==> config.mk <==
export PLATFORM = asap7
export DESIGN_NAME = vram_arbiter_flat
export DESIGN_NICKNAME = d
export VERILOG_FILES = /design/src/rtl/gameconsole_pkg.sv /design/src/rtl/vram_arbiter_if.sv /design/src/rtl/vram_arbiter_rr.sv /design/src/rtl/vram_arbiter.sv /design/src/flat_wrapper.sv
export SDC_FILE = /design/constraint.sdc
export NUM_CORES = 1
export LEC_CHECK = 0
export BUFFER_PORTS_ARGS = -buffer_cell BUFx2_ASAP7_75t_R
export CAP_MARGIN = 20
export CORE_AREA = 1 1 14.8 15
export CORNER = BC
export DETAILED_ROUTE_END_ITERATION = 7
export DIE_AREA = 0 0 15.8 16
export PLACE_DENSITY = 0.83
export REMOVE_ABC_BUFFERS = 1
export SYNTH_ARGS = -nofsm -noshare
export SYNTH_HDL_FRONTEND = slang
export SYNTH_HIERARCHICAL = 1
export SYNTH_MINIMUM_KEEP_SIZE = 0
export SYNTH_SLANG_ARGS = --single-unit
==> constraint.sdc <==
# times in ps, capacitances in fF
create_clock -name clk -period 590 [get_ports clk]
set_input_delay 59 -clock clk [delete_from_list [all_inputs] [get_ports clk]]
set_output_delay 59 -clock clk [all_outputs]
set_load 0.5 [all_outputs]
==> src/rtl/gameconsole_pkg.sv <==
// Shared address map and helper types for the game-console memory system.
// The video region holds sprite/BG parameters, the BG map, tile data and
// palettes; the arbiter uses the region decode to gate writes to vblank.
package gameconsole_pkg;

  localparam logic [31:0] VIDEO_BASE     = 32'h0600_0000;
  localparam logic [31:0] VIDEO_MASK     = 32'hFF00_0000;

  localparam logic [31:0] PARAM_BASE     = 32'h0600_0000;
  localparam logic [31:0] MAP_BASE       = 32'h0610_0000;
  localparam logic [31:0] TILE_BASE      = 32'h0620_0000;
  localparam logic [31:0] TILE_HI_BASE   = 32'h0621_0000;
  localparam logic [31:0] PALETTE_BASE   = 32'h0630_0000;

  // One memory access as selected from the granted master.
  typedef struct packed {
    logic        we;
    logic [31:0] addr;
    logic [31:0] wdata;
  } mem_req_t;

  // True when addr falls inside the region described by base/mask.
  function automatic logic in_region(input logic [31:0] addr,
                                     input logic [31:0] base,
                                     input logic [31:0] mask);
    return (addr & mask) == base;
  endfunction

endpackage

==> src/rtl/vram_arbiter_if.sv <==
// Request bus between the bus masters and the video-memory arbiter.
// Address and write data are packed 32 bits per master, master i at
// bits [32i+31:32i]; read data is shared and qualified by req_rvalid.
interface vram_arbiter_if #(
  parameter int NUM_REQ = 3
);

  logic [NUM_REQ-1:0]    req_valid;
  logic [NUM_REQ-1:0]    req_ready;
  logic [NUM_REQ-1:0]    req_we;
  logic [NUM_REQ*32-1:0] req_addr;
  logic [NUM_REQ*32-1:0] req_wdata;
  logic [NUM_REQ-1:0]    req_rvalid;
  logic [31:0]           req_rdata;

  modport master (
    output req_valid, req_we, req_addr, req_wdata,
    input  req_ready, req_rvalid, req_rdata
  );

  modport slave (
    input  req_valid, req_we, req_addr, req_wdata,
    output req_ready, req_rvalid, req_rdata
  );

endinterface

==> src/rtl/vram_arbiter_rr.sv <==
// Round-robin scheduler with burst lock. The search for a winner starts at
// ptr and wraps; ptr parks on the current owner until it has taken
// BURST_MAX consecutive beats, then moves one past it.
module rr_arbiter #(
  parameter int NUM_REQ   = 3,
  parameter int BURST_MAX = 16
) (
  input  logic               clk,
  input  logic               rst,
  input  logic [NUM_REQ-1:0] eligible,
  input  logic               accept,
  output logic [NUM_REQ-1:0] grant
);

  localparam int IDX_W = (NUM_REQ > 1) ? $clog2(NUM_REQ) : 1;
  localparam int CNT_W = $clog2(BURST_MAX + 1);

  logic [IDX_W-1:0] ptr;
  logic [IDX_W-1:0] owner;
  logic [IDX_W-1:0] gidx;
  logic [IDX_W-1:0] cand;
  logic [CNT_W-1:0] beat_cnt;
  logic [CNT_W-1:0] beat_nxt;
  logic             found;
  int               pos;

  // First eligible master at or after ptr, modulo NUM_REQ.
  always_comb begin
    grant = '0;
    gidx  = '0;
    cand  = '0;
    found = 1'b0;
    pos   = 0;
    for (int k = 0; k < NUM_REQ; k++) begin
      pos = int'(ptr) + k;
      if (pos >= NUM_REQ) pos = pos - NUM_REQ;
      cand = IDX_W'(pos);
      if (!found && eligible[cand]) begin
        found       = 1'b1;
        grant[cand] = 1'b1;
        gidx        = cand;
      end
    end
  end

  // Beat count after this accept: continue the owner's run or start a new one.
  always_comb begin
    beat_nxt = CNT_W'(1);
    if (gidx == owner && beat_cnt != '0) beat_nxt = beat_cnt + 1'b1;
  end

  // Pointer/burst state advances only on an accept.
  always_ff @(posedge clk or posedge rst) begin
    if (rst) begin
      ptr      <= '0;
      owner    <= '0;
      beat_cnt <= '0;
    end else if (accept) begin
      owner <= gidx;
      if (beat_nxt == CNT_W'(BURST_MAX)) begin
        ptr      <= (gidx == IDX_W'(NUM_REQ - 1)) ? '0 : gidx + 1'b1;
        beat_cnt <= '0;
      end else begin
        ptr      <= gidx;
        beat_cnt <= beat_nxt;
      end
    end
  end

endmodule

==> src/rtl/vram_arbiter.sv <==
// Video-memory port arbiter: decodes per-master eligibility (video-region
// writes wait for vblank), picks one master per cycle through rr_arbiter,
// registers the winning access onto mem_* and returns read data two cycles
// after the accept with a per-master rvalid pulse.
module vram_arbiter #(
  parameter int          NUM_REQ     = 3,
  parameter int          BURST_MAX   = 16,
  parameter bit          VBLANK_ONLY = 1'b1,
  parameter logic [31:0] VIDEO_BASE  = gameconsole_pkg::VIDEO_BASE,
  parameter logic [31:0] VIDEO_MASK  = gameconsole_pkg::VIDEO_MASK
) (
  input  logic                 clk,
  input  logic                 rst,
  input  logic                 vblank,
  vram_arbiter_if.slave        bus,
  output logic                 mem_en,
  output logic                 mem_we,
  output logic [31:0]          mem_addr,
  output logic [31:0]          mem_din,
  input  logic [31:0]          mem_dout
);

  import gameconsole_pkg::*;

  logic [NUM_REQ-1:0] blocked;
  logic [NUM_REQ-1:0] eligible;
  logic [NUM_REQ-1:0] grant;
  logic               accept;
  mem_req_t           sel;
  logic [NUM_REQ-1:0] rd_vld_p0;
  logic [NUM_REQ-1:0] rd_vld_p1;

  // A master is held off only for a video-region write outside vblank.
  always_comb begin
    blocked = '0;
    for (int i = 0; i < NUM_REQ; i++) begin
      blocked[i] = VBLANK_ONLY && bus.req_we[i] && !vblank &&
                   in_region(bus.req_addr[32*i +: 32], VIDEO_BASE, VIDEO_MASK);
    end
    eligible = bus.req_valid & ~blocked;
  end

  rr_arbiter #(
    .NUM_REQ   (NUM_REQ),
    .BURST_MAX (BURST_MAX)
  ) u_rr (
    .clk      (clk),
    .rst      (rst),
    .eligible (eligible),
    .accept   (accept),
    .grant    (grant)
  );

  assign bus.req_ready = grant;
  assign accept        = |(bus.req_valid & grant);

  // Mux the granted master's request (grant is one-hot or zero).
  always_comb begin
    sel = '0;
    for (int i = 0; i < NUM_REQ; i++) begin
      if (grant[i]) begin
        sel.we    = bus.req_we[i];
        sel.addr  = bus.req_addr[32*i +: 32];
        sel.wdata = bus.req_wdata[32*i +: 32];
      end
    end
  end

  // Accept edge -> memory command register; address/data hold when idle.
  always_ff @(posedge clk or posedge rst) begin
    if (rst) begin
      mem_en   <= 1'b0;
      mem_we   <= 1'b0;
      mem_addr <= '0;
      mem_din  <= '0;
    end else begin
      mem_en <= accept;
      mem_we <= accept & sel.we;
      if (accept) begin
        mem_addr <= sel.addr;
        mem_din  <= sel.wdata;
      end
    end
  end

  // Read-return pipeline: p0 tracks the cycle mem_* is presented,
  // p1 the cycle mem_dout is valid.
  always_ff @(posedge clk or posedge rst) begin
    if (rst) begin
      rd_vld_p0 <= '0;
      rd_vld_p1 <= '0;
    end else begin
      // stage p0: capture the reader at the accept edge
      rd_vld_p0 <= (accept && !sel.we) ? grant : '0;
      // stage p1: aligned with the synchronous memory read
      rd_vld_p1 <= rd_vld_p0;
    end
  end

  assign bus.req_rvalid = rd_vld_p1;
  assign bus.req_rdata  = mem_dout;

  // Masters must not change a pending request while it waits for ready.
  for (genvar i = 0; i < NUM_REQ; i++) begin : g_hold
    a_req_stable: assert property (@(posedge clk) disable iff (rst)
      (bus.req_valid[i] && !bus.req_ready[i]) |=>
        (!bus.req_valid[i] ||
         ($stable(bus.req_we[i]) &&
          $stable(bus.req_addr[32*i +: 32]) &&
          $stable(bus.req_wdata[32*i +: 32]))));
  end

endmodule

==> src/flat_wrapper.sv <==
// flat-port wrapper written by rule: the top's interface ports become plain ports
module vram_arbiter_flat import gameconsole_pkg::*;
#(
  parameter int          NUM_REQ     = 3,
  parameter int          BURST_MAX   = 16,
  parameter bit          VBLANK_ONLY = 1'b1,
  parameter logic [31:0] VIDEO_BASE  = gameconsole_pkg::VIDEO_BASE,
  parameter logic [31:0] VIDEO_MASK  = gameconsole_pkg::VIDEO_MASK
)
  (clk, rst, vblank, mem_en, mem_we, mem_addr, mem_din, mem_dout, bus_req_valid, bus_req_we, bus_req_addr, bus_req_wdata, bus_req_ready, bus_req_rvalid, bus_req_rdata);
  vram_arbiter_if #(.NUM_REQ(NUM_REQ)) bus_i ();
  input  logic clk;
  input  logic rst;
  input  logic vblank;
  output logic mem_en;
  output logic mem_we;
  output logic [31:0] mem_addr;
  output logic [31:0] mem_din;
  input  logic [31:0] mem_dout;
  input wire logic [$bits(bus_i.req_valid)-1:0] bus_req_valid;
  input wire logic [$bits(bus_i.req_we)-1:0] bus_req_we;
  input wire logic [$bits(bus_i.req_addr)-1:0] bus_req_addr;
  input wire logic [$bits(bus_i.req_wdata)-1:0] bus_req_wdata;
  output wire logic [$bits(bus_i.req_ready)-1:0] bus_req_ready;
  output wire logic [$bits(bus_i.req_rvalid)-1:0] bus_req_rvalid;
  output wire logic [$bits(bus_i.req_rdata)-1:0] bus_req_rdata;
  assign bus_i.req_valid = bus_req_valid;
  assign bus_i.req_we = bus_req_we;
  assign bus_i.req_addr = bus_req_addr;
  assign bus_i.req_wdata = bus_req_wdata;
  assign bus_req_ready = bus_i.req_ready;
  assign bus_req_rvalid = bus_i.req_rvalid;
  assign bus_req_rdata = bus_i.req_rdata;
  vram_arbiter #(.NUM_REQ(NUM_REQ), .BURST_MAX(BURST_MAX), .VBLANK_ONLY(VBLANK_ONLY), .VIDEO_BASE(VIDEO_BASE), .VIDEO_MASK(VIDEO_MASK)) u_core (.clk(clk), .rst(rst), .vblank(vblank), .bus(bus_i), .mem_en(mem_en), .mem_we(mem_we), .mem_addr(mem_addr), .mem_din(mem_din), .mem_dout(mem_dout));
endmodule
==> impl_metrics.tcl <==
set metrics [dict create \
    crit_path_max_fanout 41 \
    finalMaxSlewViolations 0 \
    post_synth.cell_area_avg_um2 0.130 \
    finalWirelength_mm 2.35 \
    cts_tree "done" \
    cts_setup_buffers 0 \
    finalHoldViolations 0 \
    dp_hpwl_mm 1.80 \
    hp-class "in -> async" \
    yosysUniqueCellTypes 29 \
    ant_nets 0 \
    rsz0062_at_grt "false" \
    clock_sink_count 81 \
    cts_resized 0 \
    cts.clk_slew.worst_paths_ps 18 \
    finalCriticalPeriod_ps 367 \
    layout_commonest_cell "BUFx2" \
    most-common-layout-cells "272 x BUFx2, 130 x AO21x1, 89 x INVx1" \
    setup_viol 0 \
    syn2layout_area_growth_pct 23.8 \
    grt_max_degree 74 \
    vdd_ir_drop_max_uv 4050 \
    synth_async_sr_flop_share_pct 100 \
    crit_arrival_ps 308 \
    drt_first_pass_iters 4 \
    clock_latency_ps 47 \
    die_width_um 15.8 \
    cp.required_ps 531 \
    num_vias 7219 \
    final_util_pct 60.4 \
    p_total_uw 1360 \
    clock-root-buffer "BUFx4" \
    drtIter0Drc 91 \
    skew_ps 3.04 \
    power_density_nw_per_um2 11900 \
    overflow 0 \
    critPathLaunchType "input port" \
    viasPerCell 6.55 \
    status "completed" \
    drc_errors 0 \
    synth_ff_type "DFFASRHQNx1" \
    hold_buffers 0 \
    port_buffers 272 \
    worst_pin_slew_ps 212 \
    fmax_mhz 2730 \
    grt_pass1_wl_mm 3.52 \
    cellLeakagePower_uw 0.0568 \
    rows 51 \
    start_util_pct 48.8 \
    finalCritPeriodShare_pct 62.2 \
    ys_seq_area_share_pct 33.2 \
    relSlewSlack_pct 33.7 \
    clockBufferDepth 2 \
    ys_warn_count 34 \
    htreeDepth 3 \
    die_h_um 16 \
    final_nets 1230 \
    die-area_um2 253 \
    drive_above_1_share_pct 51.0 \
    endpoint_kind "output port" \
    grt.total_usage_pct 11.0 \
    place_congestion 0.562 \
    core_um2 190 \
    maxCapViolations 0 \
    antennaDiodeCount 0 \
    synthCells 714 \
    wl_per_cell_um 2.13 \
    ys_seq_elements 81 \
    synth.cell_area_um2 92.5 \
    ios 337 \
    grt_pass1_vias 6887 \
    cts_buffers 9 \
    worstSetupPathType "in -> out" \
]
==> power by group <==
part	internal (uW)	switching (uW)
registers	314	74.3
logic	442	386
clock network	75.4	69.9
==> cell usage after synthesis, drive strengths merged (4+ instances only) <==
cell type  count  area, um^2
OA211          5       0.583
OA21           8       0.816
AO21         130        11.4
NOR2          67        5.86
OR3            6       0.525
OR2           65        5.72
OA31           4       0.875
BUF           88        7.03
OR4            7       0.714
AO31          64        14.9
DFFASRHQN     81        30.7
INV           91        4.02
NAND2         13        1.14
AND2          66        5.77
==> state kept, by name, indices dropped and copies added (netlist names) <==
register / count
u_core/u_rr/owner: 2
u_core/mem_addr: 32
u_core/rd_vld_p0: 3
u_core/bus.req_rvalid: 3
u_core/u_rr/ptr: 2
u_core/mem_din: 32
u_core/u_rr/beat_cnt: 5
u_core/mem_we: 1
u_core/mem_en: 1
==> critical path, cell delays in order <==
cell and delay [ps]:
BUFx2 12, NAND2x1 6, OR5x1 32, OA21x2 22
INVx1 8, AND3x1 18, OA21x2 48, BUFx3 42
BUFx2 26
==> through the flow <==
step | area [um^2] | TNS [ps] | cells | setup WS (ps) | hold slack [ps]
floorplan | 88.9 | -282 | 705 | -52.9 | 30.8
global placement | 113 | 0 | 1088 | 228 | 31.0
detailed placement | 113 | 0 | 1088 | 224 | 31.3
CTS | 115 | 0 | 1102 | 231 | 22.9
global route | 115 | 0 | 1102 | 220 | 22.3
finish | 115 | 0 | 1102 | 223 | 23.6
==> area by class of cell <==
cell class                      instances  area [um^2]
Clock inverter                          1       0.0875
Tap cell                              102         2.97
Multi-Input combinational cell        452         50.7
Fill cell                            1015         75.1
Inverter                               91         4.04
Timing Repair Buffer                  281         20.8
Clock buffer                           13         1.74
Sequential cell                        81         30.7
Tie cell                               81         3.54
==> per-layer routing <==
metal  track usage, %  up-vias  routed length [um]
M7                  0        -                   0
M6               2.31        8                  47
M5               5.66       38                 200
M4               4.89      199                 288
M3               18.5      506                 964
M2               24.4     3695                 845
M1                  -     2773                   -
==> worst paths after layout <==
check | depth (start not counted) | startpoint | slack (ps) | end
max in group asynchronous | 3 | rst | 470 | u_core/mem_din[15]
setup reg to reg | 7 | u_core/u_rr/ptr[0] | 244 | u_core/mem_din[1]
hold reg to reg | 1 | u_core/rd_vld_p0[1] | 27 | u_core/bus.req_rvalid[1]
setup / recovery | 9 | bus_req_addr[58] | 223 | bus_req_ready[2]
hold / removal | 2 | rst | 24 | u_core/u_rr/owner[1]
min in group clk | 1 | u_core/rd_vld_p0[1] | 27 | u_core/bus.req_rvalid[1]
==> cell families after synthesis <==
| group | Yosys count | share of synthesized area (%) |
|---|---|---|
| and+or+nand+nor | 231 | 22.3 |
| AOI/OAI and AO/OA | 219 | 32.1 |
| buffers and inverters | 179 | 11.9 |
| DFF | 81 | 33.2 |
| xor gates and xnor gates | 2 | 0.378 |
| other | 2 | 0.0946 |
Power figures use the tool's default switching activity.
